==> src/rtl/alu_flag_stage.sv <==
// alu_flag_stage
// Registered flag-and-buffer stage behind the combinational adder. Each
// accepted operand pair has its N/Z/V/C flags derived and is stored with its
// sum in a small circular FIFO. A sticky error bit records any sum that does
// not match A+B, and a saturating counter tracks how many accepted entries
// overflowed (signed).
//
// Ports
//   clock, reset            : clock, synchronous active-high reset
//   in_valid / in_ready     : upstream handshake (in_ready is registered-state only)
//   A, B, Add_Result        : operands and the adder's sum
//   out_valid / out_ready   : downstream handshake for the FIFO head
//   result, flag_n/z/v/c    : head entry, forced to 0 while out_valid is low
//   add_err                 : sticky adder-mismatch indicator
//   ovf_count               : saturating count of accepted entries with V=1
//
// DEPTH must be a power of two and at least 2.

module alu_flag_stage #(
  parameter int WIDTH     = 6,
  parameter int DEPTH     = 2,
  parameter int CNT_WIDTH = 8
) (
  input  logic                 clock,
  input  logic                 reset,
  input  logic                 in_valid,
  output logic                 in_ready,
  input  logic [WIDTH-1:0]     A,
  input  logic [WIDTH-1:0]     B,
  input  logic [WIDTH-1:0]     Add_Result,
  output logic                 out_valid,
  input  logic                 out_ready,
  output logic [WIDTH-1:0]     result,
  output logic                 flag_n,
  output logic                 flag_z,
  output logic                 flag_v,
  output logic                 flag_c,
  output logic                 add_err,
  output logic [CNT_WIDTH-1:0] ovf_count
);

  localparam int PTR_W = $clog2(DEPTH);
  localparam int OCC_W = $clog2(DEPTH + 1);
  localparam int ENT_W = WIDTH + 4;

  localparam logic [OCC_W-1:0]     OCC_FULL = OCC_W'(DEPTH);
  localparam logic [PTR_W-1:0]     PTR_LAST = PTR_W'(DEPTH - 1);
  localparam logic [CNT_WIDTH-1:0] OVF_MAX  = '1;

  // Entry layout: {N, Z, V, C, sum}
  logic [ENT_W-1:0]     mem_q [DEPTH];
  logic [PTR_W-1:0]     wr_ptr_q, wr_ptr_d;
  logic [PTR_W-1:0]     rd_ptr_q, rd_ptr_d;
  logic [OCC_W-1:0]     occ_q, occ_d;
  logic                 add_err_q, add_err_d;
  logic [CNT_WIDTH-1:0] ovf_q, ovf_d;

  logic [WIDTH:0]       sum_ext;
  logic                 v_in;
  logic                 mismatch;
  logic [ENT_W-1:0]     entry_in;
  logic [ENT_W-1:0]     head;
  logic                 push;
  logic                 pop;

  // Carry comes from our own sum, so a faulty Add_Result cannot corrupt C.
  assign sum_ext  = {1'b0, A} + {1'b0, B};
  assign v_in     = (A[WIDTH-1] == B[WIDTH-1]) && (Add_Result[WIDTH-1] != A[WIDTH-1]);
  assign mismatch = (Add_Result != sum_ext[WIDTH-1:0]);
  assign entry_in = {Add_Result[WIDTH-1], (Add_Result == '0), v_in, sum_ext[WIDTH], Add_Result};

  assign in_ready  = (occ_q != OCC_FULL);
  assign out_valid = (occ_q != '0);
  assign push      = in_valid && in_ready;
  assign pop       = out_valid && out_ready;

  assign head      = out_valid ? mem_q[rd_ptr_q] : '0;
  assign result    = head[WIDTH-1:0];
  assign flag_c    = head[WIDTH];
  assign flag_v    = head[WIDTH+1];
  assign flag_z    = head[WIDTH+2];
  assign flag_n    = head[WIDTH+3];
  assign add_err   = add_err_q;
  assign ovf_count = ovf_q;

  always_comb begin
    wr_ptr_d  = wr_ptr_q;
    rd_ptr_d  = rd_ptr_q;
    occ_d     = occ_q;
    add_err_d = add_err_q;
    ovf_d     = ovf_q;

    if (push) begin
      wr_ptr_d = (wr_ptr_q == PTR_LAST) ? '0 : wr_ptr_q + 1'b1;
      if (mismatch) add_err_d = 1'b1;
      if (v_in && (ovf_q != OVF_MAX)) ovf_d = ovf_q + 1'b1;
    end
    if (pop) begin
      rd_ptr_d = (rd_ptr_q == PTR_LAST) ? '0 : rd_ptr_q + 1'b1;
    end
    if (push && !pop) begin
      occ_d = occ_q + 1'b1;
    end else if (pop && !push) begin
      occ_d = occ_q - 1'b1;
    end
  end

  always_ff @(posedge clock) begin
    if (reset) begin
      wr_ptr_q  <= '0;
      rd_ptr_q  <= '0;
      occ_q     <= '0;
      add_err_q <= 1'b0;
      ovf_q     <= '0;
    end else begin
      wr_ptr_q  <= wr_ptr_d;
      rd_ptr_q  <= rd_ptr_d;
      occ_q     <= occ_d;
      add_err_q <= add_err_d;
      ovf_q     <= ovf_d;
    end
  end

  // Storage needs no reset: occupancy gates every read of it.
  always_ff @(posedge clock) begin
    if (push && !reset) begin
      mem_q[wr_ptr_q] <= entry_in;
    end
  end

endmodule
==> config.mk <==
export PLATFORM = ihp-sg13g2
export DESIGN_NAME = alu_flag_stage
export DESIGN_NICKNAME = d
export VERILOG_FILES = /design/src/rtl/alu_flag_stage.sv
export SDC_FILE = /design/constraint.sdc
export NUM_CORES = 1
export LEC_CHECK = 0
export ABC_AREA = 1
export BUFFER_PORTS_ARGS = -buffer_cell sg13g2_buf_2
export CAP_MARGIN = 0
export CORE_AREA = 18 18 93 96
export DETAILED_ROUTE_END_ITERATION = 8
export DIE_AREA = 0 0 111 114
export GPL_ROUTABILITY_DRIVEN = 1
export PLACE_DENSITY = 0.84
export SLEW_MARGIN = 5
export SYNTH_ARGS = -nofsm -noshare
export SYNTH_HDL_FRONTEND = slang
export SYNTH_SLANG_ARGS = --single-unit
==> constraint.sdc <==
create_clock -name clock -period 2.8 [get_ports clock]
set_clock_uncertainty 0.15 [all_clocks]
set_input_delay 0.42 -clock clock [delete_from_list [all_inputs] [get_ports clock]]
set_output_delay 0.42 -clock clock [all_outputs]
set_load 0.03 [all_outputs]
# Word level (Yosys, flattened, before mapping)
# Memories as Yosys holds them, arrays and structs flattened. A register that Yosys moved wholly into a read port is not among the register bits.
# Index checks and enable logic that the tools add are counted.
# word_totals
ff_bits,13
ram_bits,20
mem_count,1
# mem_list
memory,depth,width,read_ports,rd_clocked_by_memory_dff,write_ports,line,text
mem_q,2,10,1,1,1,51,logic [ENT_W-1:0] mem_q [DEPTH];
# op_classes
add_sub_neg,6
eq_ne,5
muxes,9
n_reduce_logical,15
# op_table
cell,n
10-bit two-way mux,1
"8-bit by 1-bit adder with 8-bit output, second input constant",1
"8-bit inequality test, second input constant",1
6-bit by 6-bit adder with 7-bit output,1
1-bit logical AND,7
6-bit zero test,1
1-bit two-way mux,6
6-bit inequality test,1
2-bit two-way mux,2
2-bit AND reduction,2
2-bit nonzero test,2
1-bit zero test,3
"1-bit adder, second input constant",2
"2-bit by 1-bit adder with 2-bit output, second input constant",1
"2-bit inequality test, second input constant",1
"2-bit by 1-bit subtractor with 2-bit output, second input constant",1
1-bit equality test,1
1-bit inequality test,1

# Longest topological paths before layout
# Gate-level depths: netlist (run 1).
# depth
word_depth,6
ltp_mapped,14

# Worst setup path after synthesis (run 1)
# No wires, ideal clock.
# synth_path
path_type,flip-flop to output port
start,reg occ_q[0]
end,out result[5]
arrival_time_ns,0.951
t_required_ns,2.230
setup_slack_ns,1.279
path_stages_with_launch,6
path_buffers,1
cell_sequence,dfrbpq_1 -> nor2_1 -> inv_1 -> o21ai_1 -> a21oi_1 -> buf_1
# synth_between
elab_chain_cells,2
# synth_rtl
item,line,text
start: declaration,54,"logic [OCC_W-1:0] occ_q, occ_d;"
start signal: assignment,112,occ_q <= '0;
start signal: assignment,118,occ_q <= occ_d;
2-bit nonzero test,73,assign out_valid = (occ_q != '0);
via out_valid,31,"output logic out_valid,"
10-bit two-way mux,77,assign head = out_valid ? mem_q[rd_ptr_q] : '0;
end: declaration,33,"output logic [WIDTH-1:0] result,"
# The timed path passes the listed nets, and every way through them passes these cells.

# Worst setup path after layout (run 1)
# layout_path
start,reg occ_q[0]
end,out flag_n
# layout_between
elab_chain_cells,2
# layout_rtl
item,line,text
2-bit nonzero test,73,
10-bit two-way mux,77,
end: declaration,34,"output logic flag_n,"
# No other way between the ends.

==> results of run 1 <==
-- Yosys cell counts (all sizes together) --
cell	instances
a221oi	4
nor3	6
xnor2	8
nor2b	2
nand2b	1
tiehi	1
dfrbpq	32
nand4	1
xor2	5
buf	6
nand3	5
o21ai	30
nor4	2
a21oi	14
inv	33
mux2	3
nor2	20
nand2	48
-- sequential cells by signal (all words and copies together), names as in the netlist, named ones only --
name	count
add_err	1
mem_q	18
occ_q	2
ovf_count	8
rd_ptr_q	1
wr_ptr_q	1
-- layout make-up --
cell class / count / area, µm² / area share [%]
tie cells: 32 / 232.2 / 5.888
inverters: 33 / 181.4 / 4.600
flip-flops and latches: 32 / 1568 / 39.74
multi-input cells: 149 / 1408 / 35.69
repair buffers: 48 / 424.6 / 10.76
clock buffers: 9 / 130.6 / 3.312
-- how the worst max path moves through the flow --
stage	start	end	slack, ns	cells past startpoint
after detailed placement	B[5]	ovf_count[4]	1.16	10
after global routing	flop	flag_n	1.09	4
after floorplan	occ_q[0]	result[5]	1.28	5
after CTS	flop	flag_n	1.21	4
final	occ_q[0]	flag_n	1.20	5
after global placement	B[5]	ovf_count[4]	1.22	10
-- per-layer routing --
| layer | vias up | track usage [%] |
|---|---|---|
| Metal1 | 870 | - |
| Metal3 | 19 | 10.01 |
| Metal4 | 0 | 0 |
| Metal2 | 653 | 17.41 |
| Metal5 | - | 0 |
-- per-stage QoR --
step / hold WS, ns / util [%] / area, µm² / cells
finish: 0.1417 / 70.13 / 3945 / 303
global route: 0.1543 / 70.13 / 3945 / 303
CTS: 0.1429 / 70.13 / 3945 / 303
detailed placement: 0.1320 / 67.81 / 3814 / 294
global placement: 0.1276 / 67.81 / 3814 / 294
floorplan: 0.1131 / - / 3435 / 252
-- kinds of logic (layout without fill, tap and decap cells) --
| group | after synthesis | after routing | share of synthesized area, % |
|---|---|---|---|
| XOR/XNOR | 13 | 13 | 5.879 |
| flip-flops | 32 | 32 | 48.84 |
| AND/OR/NAND/NOR | 85 | 85 | 21.82 |
| AO/OA/AOI/OAI | 48 | 48 | 14.41 |
| buffers and inverters | 39 | 90 | 7.066 |
| multiplexers | 3 | 3 | 1.752 |
| other | 1 | 32 | 0.2261 |
-- critical path, cell delays in order (launching register included) --
cell,delay [ns]
sg13g2_dfrbpq_1,0.20
sg13g2_nor2_1,0.15
sg13g2_inv_1,0.17
sg13g2_o21ai_1,0.07
sg13g2_a21oi_1,0.07
sg13g2_buf_2,0.15
-- power groups by stage --
| stage | registers (mW) | clock network (mW) | logic (mW) |
|---|---|---|---|
| detailed placement | 0.754 | 0 | 0.195 |
| floorplan | 0.747 | 0 | 0.137 |
| global placement | 0.752 | 0 | 0.188 |
| global route | 0.754 | 0.239 | 0.219 |
| CTS | 0.748 | 0.220 | 0.196 |
| finish | 0.747 | 0.217 | 0.196 |
==> impl_summary.log, run 1 <==
[metrics] sequential fraction of design power: approximately 64%
[metrics] unrepaired setup endpoints after global routing: false
[metrics] synthesized area divided by synthesized cell count: between 10 and 15 µm²
[metrics] Min-Delay Endpoint: mem_q[1][3]
[metrics] number of pins with negative max-slew slack in the final report: 0
[metrics] PnR worst setup slack: 1.204 ns
[metrics] number of max-fanout violations in the final report: 0
[metrics] Sw Share: 21.36%
[metrics] DRC violation count after routing: 0
[metrics] synthesis-to-finish area growth: 22.89%
[metrics] library cells used by synthesis: 25
[metrics] minimum clock period: roughly 1.6 ns
[metrics] ANT cells: 0
[metrics] final wirelength: 5577 µm
[metrics] worst path required time: 2.23 ns
[metrics] overall routing resource usage: ~6.6%
[metrics] cell taking the most area after synthesis: sg13g2_dfrbpq_1
[metrics] total power of the final layout: between 1 and 1.5 mW
[metrics] number of tap cells added at floorplan: 0
[metrics] nets: ~330
[metrics] Die Span Y: between 100 and 150 µm
[metrics] launch point of the worst reg-to-reg path: occ_q[0]
[metrics] CP endpoint kind: primary output
[metrics] type of element launching the critical path: flop
[metrics] highest metal layer with signal wires: Metal4
[metrics] worst slack after detailed placement: ~1.2 ns
[metrics] number of global-route vias before repair: 1613
[metrics] number of antenna-violating nets in the routed design: 0
[metrics] via/cell ratio: 5.089
[metrics] leading cell type in the layout, fill and taps excluded: sg13g2_buf_2
[metrics] count of buffers inserted at the top-level ports: 42
[metrics] buffer count from post-CTS setup fixing: 0
[metrics] clk root buf: sg13g2_buf_4
[metrics] cell types with the largest area share after synthesis: sg13g2_dfrbpq_1, sg13g2_nand2_1, sg13g2_o21ai_1
[metrics] ratio of cells with drive above 1 in the final layout: between 20% and 30%
[metrics] power density over the cells: 294.2 nW/µm²
[metrics] detailed-routed wire length on Metal3: approximately 2400 µm
[metrics] P_leak: roughly 120 nW
[metrics] flop2flop setup slack: between 1 and 1.5 ns
[metrics] register bit total from synthesis: 32
[metrics] GP Congestion: 0.4921
[metrics] cts repair resizes: 0
[metrics] destination of the worst register-to-register timing path: mem_q[0][3]
[metrics] arrival time at the worst endpoint: between 1 and 1.5 ns
[metrics] pin slew with the least headroom to its limit: roughly 0.23 ns
[metrics] number of antenna violations at the first check in global routing: 0
[metrics] result of the run: finished clean
[metrics] timing-limited maximum frequency: about 630 MHz
[metrics] number of buffers created by CTS: 9
[metrics] cell area after technology mapping: about 3200 µm²
[metrics] Relative slew margins: between 90% and 100%
[metrics] number of endpoints failing setup at the final stage: 0
[metrics] Metal4 layer wire length in the routed design: roughly 63 µm
[metrics] sink count of the clock tree: 32
[metrics] pin count of the biggest net entering global routing: 9
[metrics] count of standard-cell rows: 20
[metrics] hold depth: 2
[metrics] post-DR wirelength/cell: approximately 18 µm
[metrics] number of max-cap violations: 0
[metrics] number of buffers between clock root and the deepest sink: 2
[metrics] relative contribution of combinational cells to total power: 16.9%
[metrics] yosys synthesis warning count: 1
[metrics] clock insertion delay at the later pin of the skew report: between 0.2 and 0.25 ns
[metrics] maximum level of the CTS H-tree: 3
[metrics] violation count after the first detailed-routing iteration: 107
[metrics] cell count after synthesis: approximately 220
[metrics] final critical-path share of the clock period: 57.00%
[metrics] Core Area: between 5000 and 6000 µm²
[metrics] HPWL after detailed placement: approximately 4600 µm
[metrics] Die X-Extent: between 100 and 150 µm
[metrics] switching pwr: between 0.2 and 0.25 mW
[metrics] effective utilization at floorplan: approximately 57%
[metrics] Yosys top cell area share: 48.84%
[metrics] GRT Residual Overflow: 0
[metrics] maximum fanout encountered on the critical timing path: 7
[metrics] first-pass GRT wire length: slightly above 9000 µm
[metrics] Power Internal: about 0.91 mW
[metrics] Metal2 Wirelength: ~3100 µm
[metrics] I/O pin cnt: 43
[metrics] number of vias in the routed layout: 1542
[metrics] most frequent cells in the layout: sg13g2_buf_2, sg13g2_nand2_1, sg13g2_inv_1, sg13g2_dfrbpq_1, sg13g2_tiehi
[metrics] clock slew at the register clock pins of the worst setup and hold paths: 0.04 ns
[metrics] start point of the worst hold path: mem_q[1][3]
[metrics] TritonRoute pass-1 iters: 4
[metrics] critical path type: flop to primary output
[metrics] total negative slack for setup checks: 0 ns
[metrics] Peak VDD IR: approximately 1100 µV
[metrics] final-report hold violation count: 0
[metrics] TritonCTS clock tree: done
[metrics] cells on worst reg2reg path: 8
[metrics] Fillers: between 200 and 300
[metrics] kind of path behind the tightest hold check: flop to flop
[metrics] count of hold-fix buffers inserted at cts: 0
[metrics] sequential cell area fraction in the yosys report: roughly half
[metrics] Clk pwr share: a little under a fifth
[metrics] Die Footprint: 12650 µm²
(Power assumes the default switching activity.)
==> run 2: changes to the inputs <==
Settings changed: ABC_AREA 1 to 0, CORE_AREA 18 18 93 96 to 18 18 97 100, DIE_AREA 0 0 111 114 to 0 0 115 118, PLACE_DENSITY 0.84 to 0.78.
Clock period 2.8 ns to 1.5 ns, I/O delays scaled along.
==> impl_summary.log, run 2 <==
[metrics] Relative slew margins: 89.18% (was 90.77%)
[metrics] flop2flop setup slack: 0.17 ns (was 1.36 ns)
[metrics] final-report hold violation count: 0 (unchanged)
[metrics] hold depth: 2 (unchanged)
[metrics] clock insertion delay at the later pin of the skew report: 0.22 ns (about the same)
[metrics] number of antenna violations at the first check in global routing: 0 (unchanged)
[metrics] main combinational cell family by area after synthesis: simple AND/OR/NAND/NOR gates (unchanged)
[metrics] minimum clock period: roughly 1.3 ns
[metrics] GRT Residual Overflow: 0 (unchanged)
[metrics] overall routing resource usage: 6.165% (was 6.582%)
[metrics] result of the run: finished clean (unchanged)
[metrics] cell types with the largest area share after synthesis: sg13g2_dfrbpq_1, sg13g2_mux2_1, sg13g2_xnor2_1 (was sg13g2_dfrbpq_1, sg13g2_nand2_1, sg13g2_o21ai_1)
[metrics] HPWL after detailed placement: 4666 µm (was 4592 µm)
[metrics] GP Congestion: 0.4948 (was 0.4921)
[metrics] kind of path behind the tightest hold check: primary input to flop (was flop to flop)
[metrics] cells on worst reg2reg path: 5 (was 8)
[metrics] Fillers: 327 (was 287)
[metrics] register bit total from synthesis: 32 (unchanged)
[metrics] pin count of the biggest net entering global routing: 9 (unchanged)
[metrics] TritonRoute pass-1 iters: 4 (unchanged)
[metrics] synthesis-to-finish area growth: 22.19% (was 22.89%)
[metrics] most frequent cells in the layout: sg13g2_buf_2, sg13g2_dfrbpq_1, sg13g2_tiehi (was sg13g2_buf_2, sg13g2_nand2_1, sg13g2_inv_1, sg13g2_dfrbpq_1, sg13g2_tiehi)
[metrics] number of antenna-violating nets in the routed design: 0 (unchanged)
[metrics] cell count after synthesis: 200 (was 221)
[metrics] Peak VDD IR: 6075 µV (was 1128 µV)
[metrics] Sw Share: 18.88% (was 21.36%)
[metrics] buffer count from post-CTS setup fixing: 0 (unchanged)
[metrics] Die Span Y: 118 µm (was 114 µm)
[metrics] final wirelength: 5797 µm (was 5577 µm)
[metrics] clock slew at the register clock pins of the worst setup and hold paths: 0.04 ns (about the same)
[metrics] worst path required time: 1.45 ns (was 2.23 ns)
[metrics] sequential fraction of design power: 65.2% (was 64.4%)
[metrics] final critical-path share of the clock period: about nine tenths
[metrics] largest stage delay on the critical path: 0.29 ns (was 0.20 ns)
[metrics] violation count after the first detailed-routing iteration: 57 (was 107)
[metrics] timing-limited maximum frequency: roughly 750 MHz
[metrics] effective utilization at floorplan: 53.51% (was 57.06%)
[metrics] number of pins with negative max-slew slack in the final report: 0 (unchanged)
[metrics] total negative slack for setup checks: 0 ns (unchanged)
[metrics] cell area after technology mapping: 3344 µm² (was 3210 µm²)
[metrics] synthesized area divided by synthesized cell count: 16.72 µm² (was 14.52 µm²)
[metrics] PnR worst setup slack: 0.1717 ns (was 1.204 ns)
[metrics] library cells used by synthesis: 29 (was 25)
[metrics] number of max-fanout violations in the final report: 0 (unchanged)
[metrics] instance count after placement with tap cells included: 274 (was 294)
[metrics] clk root buf: sg13g2_buf_4 (unchanged)
[metrics] Main synth FF type: sg13g2_dfrbpq_1 (unchanged)
[metrics] yosys synthesis warning count: 1 (unchanged)
[metrics] count of hold-fix buffers inserted at cts: 0 (unchanged)
[metrics] critical path type: flop to flop (was flop to primary output)
[metrics] count of standard-cell rows: 21 (was 20)
[metrics] ANT cells: 0 (unchanged)
[metrics] nets: 307 (was 327)
[metrics] sequential cell area fraction in the yosys report: 46.88% (was 48.84%)
[metrics] CP Cell Sequence: nand2b_1, nand2_2, nor4_1, mux2_1, nor2b_1 (was nor2_1, inv_1, o21ai_1, a21oi_1, buf_2)
[metrics] most common cell in the synthesized netlist: sg13g2_dfrbpq_1 (was sg13g2_nand2_1)
[metrics] register with the highest flop count: mem_q (unchanged)
[metrics] Power Internal: 1.711 mW (was 0.9126 mW)
[metrics] CP endpoint kind: flop (was primary output)
[metrics] number of buffers between clock root and the deepest sink: 2 (unchanged)
[metrics] post-DR wirelength/cell: 20.48 µm (was 18.41 µm)
[metrics] pin slew with the least headroom to its limit: 0.2714 ns (was 0.2315 ns)
[metrics] count of non-filler cells in the finished layout: 283 (was 303)
[metrics] number of buffers created by CTS: 9 (unchanged)
[metrics] DRC violation count after routing: 0 (unchanged)
[metrics] leading cell type in the layout, fill and taps excluded: sg13g2_buf_2 (unchanged)
[metrics] first-pass GRT wire length: 9079 µm (was 9086 µm)
[metrics] relative contribution of combinational cells to total power: 15.8% (was 16.9%)
[metrics] area post-placement: 3955 µm² (was 3814 µm²)
[metrics] number of endpoints failing setup at the final stage: 0 (unchanged)
[metrics] complex-gate fraction of the synthesized area: 10.42% (was 14.41%)
[metrics] number of global-route vias before repair: 1534 (was 1613)
[metrics] Die X-Extent: 115 µm (was 111 µm)
[metrics] Final Hold Slack: 0.02023 ns (was 0.1417 ns)
[metrics] Clk pwr share: 19.0% (was 18.7%)
[metrics] Critical-path top delay cell: sg13g2_nor4_1 (was sg13g2_dfrbpq_1)
[metrics] P_leak: 154.3 nW (was 123.1 nW)
[metrics] ratio of cells with drive above 1 in the final layout: 19.79% (was 21.78%)
[metrics] cts repair resizes: 0 (unchanged)
[metrics] xor and xnor area share after synthesis: 8.682% (was 5.879%)
[metrics] count of buffers inserted at the top-level ports: 42 (unchanged)
[metrics] sink count of the clock tree: 32 (unchanged)
[metrics] via/cell ratio: 5.247 (was 5.089)
[metrics] number of max-cap violations: 0 (unchanged)
[metrics] unrepaired setup endpoints after global routing: false (unchanged)
[metrics] maximum level of the CTS H-tree: 3 (unchanged)
[metrics] I/O pin cnt: 43 (unchanged)
[metrics] cell taking the most area after synthesis: sg13g2_dfrbpq_1 (unchanged)
[metrics] Die Footprint: 13570 µm² (was 12650 µm²)
[metrics] type of element launching the critical path: flop (unchanged)
[metrics] arrival time at the worst endpoint: 1.27 ns (was 1.03 ns)
[metrics] total power of the final layout: 2.109 mW (was 1.161 mW)
[metrics] Core Area: 6249 µm² (was 5625 µm²)
[metrics] number of tap cells added at floorplan: 0 (unchanged)
[metrics] top cell types by occurrence after synthesis: sg13g2_dfrbpq_1, sg13g2_nand2_1, sg13g2_a21oi_1 (was sg13g2_nand2_1, sg13g2_dfrbpq_1, sg13g2_inv_1)
[metrics] post-synthesis mux area share: 9.767% (was 1.752%)
[metrics] TritonCTS clock tree: done (unchanged)
[metrics] power density over the cells: 516.2 nW/µm² (was 294.2 nW/µm²)
[metrics] worst slack after detailed placement: 0.07382 ns (was 1.165 ns)
[metrics] number of flip-flops in the largest register: 18 (unchanged)
[metrics] maximum fanout encountered on the critical timing path: 7 (unchanged)
[metrics] switching pwr: 0.3982 mW (was 0.2479 mW)
[metrics] utilization after layout: 65.39% (was 70.13%)
[metrics] number of vias in the routed layout: 1485 (was 1542)
[metrics] Yosys top cell area share: 46.88% (was 48.84%)
[metrics] share of synthesized cell area in and, or, nand and nor gates: 21.43% (was 21.82%)
[metrics] final standard cell area without fillers: 4086 µm² (was 3945 µm²)
[run 2: layout make-up]
cell class / instances / area, µm² / share of cell area, %
multi-input cells: 155 / 1682 / 41.16
tie cells: 32 / 232.2 / 5.684
clock buffers: 9 / 130.6 / 3.197
inverters: 6 / 32.66 / 0.7993
flip-flops and latches: 32 / 1568 / 38.37
repair buffers: 49 / 440.9 / 10.79
[run 2: worst paths after layout]
path,start,end
min reg2reg,mem_q[1][8],mem_q[1][8]
max,occ_q[0],ovf_count[6]
max reg2reg,occ_q[0],ovf_count[6]
min,reset,add_err
[run 2: kinds of logic after synthesis]
logic type | count (synthesis)
simple gates | 82
mux | 18
xor+xnor | 20
compound gates | 35
buf+inv | 12
other cells | 1
flops | 32
[run 2: worst max-delay path, delay by kind of cell, from the launching register on]
kind             cells  cell delay [ns]
and+or+nand+nor      4             0.62
DFF                  1             0.22
muxes                1             0.22
[run 2: power groups by stage]
stage               Clock, mW  Combinational [mW]  Sequential, mW
finish                  0.401               0.332            1.38
global route            0.447               0.369            1.39
CTS                     0.413               0.334            1.38
detailed placement          0               0.333            1.39
global placement            0               0.327            1.39
floorplan                   0               0.237            1.38
[run 2: layer usage]
metal	vias to the layer above	part of all wire, %	GRT usage (%)	wire [µm]
Metal3	6	42	9.511	2410
Metal1	845	-	-	-
Metal4	0	1.1	0	63
Metal5	-	0	0	0
Metal2	634	57	15.72	3324
==> run 3: changes to the inputs <==
Settings changed: CORE_AREA 18 18 97 100 to 18 18 101 104, DIE_AREA 0 0 115 118 to 0 0 119 122, PLACE_DENSITY 0.78 to 0.75.
Clock period 1.5 ns to 1.1 ns, I/O delays scaled along.
==> impl_summary.log, run 3 (synthesized netlist as in run 2, its figures left out) <==
[metrics] result of the run: finished, violations left (was finished clean)
[metrics] violations in the final reports: negative setup slack
[metrics] Die X-Extent: 119 µm (was 115 µm)
[metrics] HPWL after detailed placement: 5083 µm (was 4666 µm)
[metrics] final-report hold violation count: 0 (unchanged)
[metrics] number of buffers created by CTS: 9 (unchanged)
[metrics] number of buffers between clock root and the deepest sink: 2 (unchanged)
[metrics] Final Hold Slack: 0.02310 ns (was 0.02023 ns)
[metrics] sink count of the clock tree: 32 (unchanged)
[metrics] number of endpoints failing setup at the final stage: 32 (was 0)
[metrics] clk root buf: sg13g2_buf_4 (unchanged)
[metrics] flop2flop setup slack: -0.10 ns (was 0.17 ns)
[metrics] nets: 359 (was 307)
[metrics] first-pass GRT wire length: 10660 µm (was 9079 µm)
[metrics] ANT cells: 0 (unchanged)
[metrics] Die Footprint: 14520 µm² (was 13570 µm²)
[metrics] pin slew with the least headroom to its limit: 0.2602 ns (was 0.2714 ns)
[metrics] TritonCTS clock tree: done (unchanged)
[metrics] unrepaired setup endpoints after global routing: true (was false)
[metrics] count of buffers inserted at the top-level ports: 42 (unchanged)
[metrics] pin count of the biggest net entering global routing: 9 (unchanged)
[metrics] ratio of cells with drive above 1 in the final layout: 25.15% (was 19.79%)
[metrics] P_leak: 160.3 nW (was 154.3 nW)
[metrics] most frequent cells in the layout: sg13g2_buf_1, sg13g2_buf_2, sg13g2_tiehi (was sg13g2_buf_2, sg13g2_dfrbpq_1, sg13g2_tiehi)
[metrics] maximum level of the CTS H-tree: 3 (unchanged)
[metrics] effective utilization at floorplan: 48.71% (was 53.51%)
[metrics] critical path type: flop to flop (unchanged)
[metrics] number of max-cap violations: 0 (unchanged)
[metrics] post-DR wirelength/cell: 19.24 µm (was 20.48 µm)
[metrics] minimum clock period: 1.202 ns (was 1.328 ns)
[metrics] leading cell type in the layout, fill and taps excluded: sg13g2_buf_1 (was sg13g2_buf_2)
[metrics] Relative slew margins: 89.62% (was 89.18%)
[metrics] Core Area: 6866 µm² (was 6249 µm²)
[metrics] register with the highest flop count: mem_q (unchanged)
[metrics] violation count after the first detailed-routing iteration: 73 (was 57)
[metrics] TritonRoute pass-1 iters: 4 (unchanged)
[metrics] Peak VDD IR: 3897 µV (was 6075 µV)
[metrics] overall routing resource usage: 6.763% (was 6.165%)
[metrics] number of antenna-violating nets in the routed design: 0 (unchanged)
[metrics] number of tap cells added at floorplan: 0 (unchanged)
[metrics] I/O pin cnt: 43 (unchanged)
[metrics] number of vias in the routed layout: 1692 (was 1485)
[metrics] Die Span Y: 122 µm (was 118 µm)
[metrics] number of flip-flops in the largest register: 18 (unchanged)
[metrics] final critical-path share of the clock period: 109.3% (was 88.55%)
[metrics] timing-limited maximum frequency: 832.0 MHz (was 752.9 MHz)
[metrics] number of max-fanout violations in the final report: 0 (unchanged)
[metrics] DRC violation count after routing: 0 (unchanged)
[metrics] total power of the final layout: 3.125 mW (was 2.109 mW)
[metrics] maximum fanout encountered on the critical timing path: 5 (was 7)
[metrics] via/cell ratio: 4.947 (was 5.247)
[metrics] GP Congestion: 0.4875 (was 0.4948)
[metrics] PnR worst setup slack: -0.1019 ns (was 0.1717 ns)
[metrics] kind of path behind the tightest hold check: primary input to flop (unchanged)
[metrics] number of global-route vias before repair: 1814 (was 1534)
[metrics] final wirelength: 6580 µm (was 5797 µm)
[metrics] type of element launching the critical path: flop (unchanged)
[metrics] synthesis-to-finish area growth: 44.22% (was 22.19%)
[metrics] power density over the cells: 648.1 nW/µm² (was 516.2 nW/µm²)
[metrics] clock insertion delay at the later pin of the skew report: 0.22 ns (about the same)
[metrics] count of standard-cell rows: 22 (was 21)
[metrics] clock slew at the register clock pins of the worst setup and hold paths: 0.04 ns (about the same)
[metrics] arrival time at the worst endpoint: 1.15 ns (was 1.27 ns)
[metrics] number of antenna violations at the first check in global routing: 0 (unchanged)
[metrics] GRT Residual Overflow: 0 (unchanged)
[metrics] worst path required time: 1.05 ns (was 1.45 ns)
[metrics] Fillers: 326 (was 327)
[metrics] CP endpoint kind: flop (unchanged)
[metrics] number of pins with negative max-slew slack in the final report: 0 (unchanged)
## run 3: cell count changes in the layout (fill, tap and decap cells not counted), moves of 3 or more
cell,delta
sg13g2_buf_1,+50
sg13g2_buf_8,+9
sg13g2_buf_2,-4
sg13g2_dfrbpq_1,-4
sg13g2_dfrbpq_2,+4
sg13g2_nor3_1,-4
sg13g2_nor3_2,+4
sg13g2_a21oi_1,-3
sg13g2_a21oi_2,+3
sg13g2_nand2_1,-3
sg13g2_nand2_2,+3
sg13g2_nor2_1,-3
sg13g2_nor2_2,+3
## run 3: power breakdown
group	internal, mW	switching [mW]
Sequential	1.81	0.0676
Combinational	0.309	0.269
Clock	0.370	0.297
## run 3: what timing repair did
| item | CTS | global route |
|---|---|---|
| pin swaps | 5 | 16 |
| setup buffers | 4 | 6 |
| setup endpoints to repair | 35 | 40 |
| endpoints found under the hold margin | 2 | 0 |
| gates resized for setup | 21 | 14 |
| hold buffers | 1 | 0 |
## run 3: area by class of cell
cell class	count	area (µm²)	share of cell area, %
Inverter	6	34.47	0.7148
Tie cell	32	232.2	4.816
Clock buffer	16	181.4	3.762
Sequential cell	32	1575	32.66
Timing Repair Buffer	101	1020	21.14
Multi-Input combinational cell	155	1780	36.91
## run 3: final timing paths
kind	from	endpoint	depth (start not counted)
hold / removal	Add_Result[4]	mem_q[1][4]	2
hold reg to reg	mem_q[1][8]	mem_q[1][8]	2
setup reg to reg	occ_q[0]	ovf_count[4]	6
setup / recovery	occ_q[0]	ovf_count[4]	6
## run 3: metal layers
layer   vias to the layer above  part of all wire, %  wire length, µm  global-route usage [%]
Metal1                      958                    -                -                       -
Metal2                      716                   59             3904                   19.06
Metal3                       18                   39             2566                   9.388
Metal4                        0                  1.6              108                       0
Metal5                        -                    0                0                       0
## run 3: stage by stage
step / std cells / worst slack (ns) / area, µm² / utilization, % / TNS (ns)
5_1_grt: 342 / -0.1605 / 4823 / 70.24 / -4.273
3_5_place_dp: 319 / -0.2061 / 4356 / 63.45 / -1.845
3_3_place_gp: 319 / -0.1726 / 4356 / 63.45 / -1.290
2_1_floorplan: 231 / -0.1490 / 3629 / - / -1.774
6_report: 342 / -0.1019 / 4823 / 70.24 / -1.739
4_1_cts: 339 / -0.08408 / 4685 / 68.23 / -1.198
## run 3: critical path, stage by stage, from the launching register on
cell	delay, ns
sg13g2_dfrbpq_2	0.19
sg13g2_nand2b_2	0.09
sg13g2_nand2_2	0.10
sg13g2_nor4_2	0.23
sg13g2_nand3_1	0.14
sg13g2_xor2_1	0.12
sg13g2_nor2_1	0.06
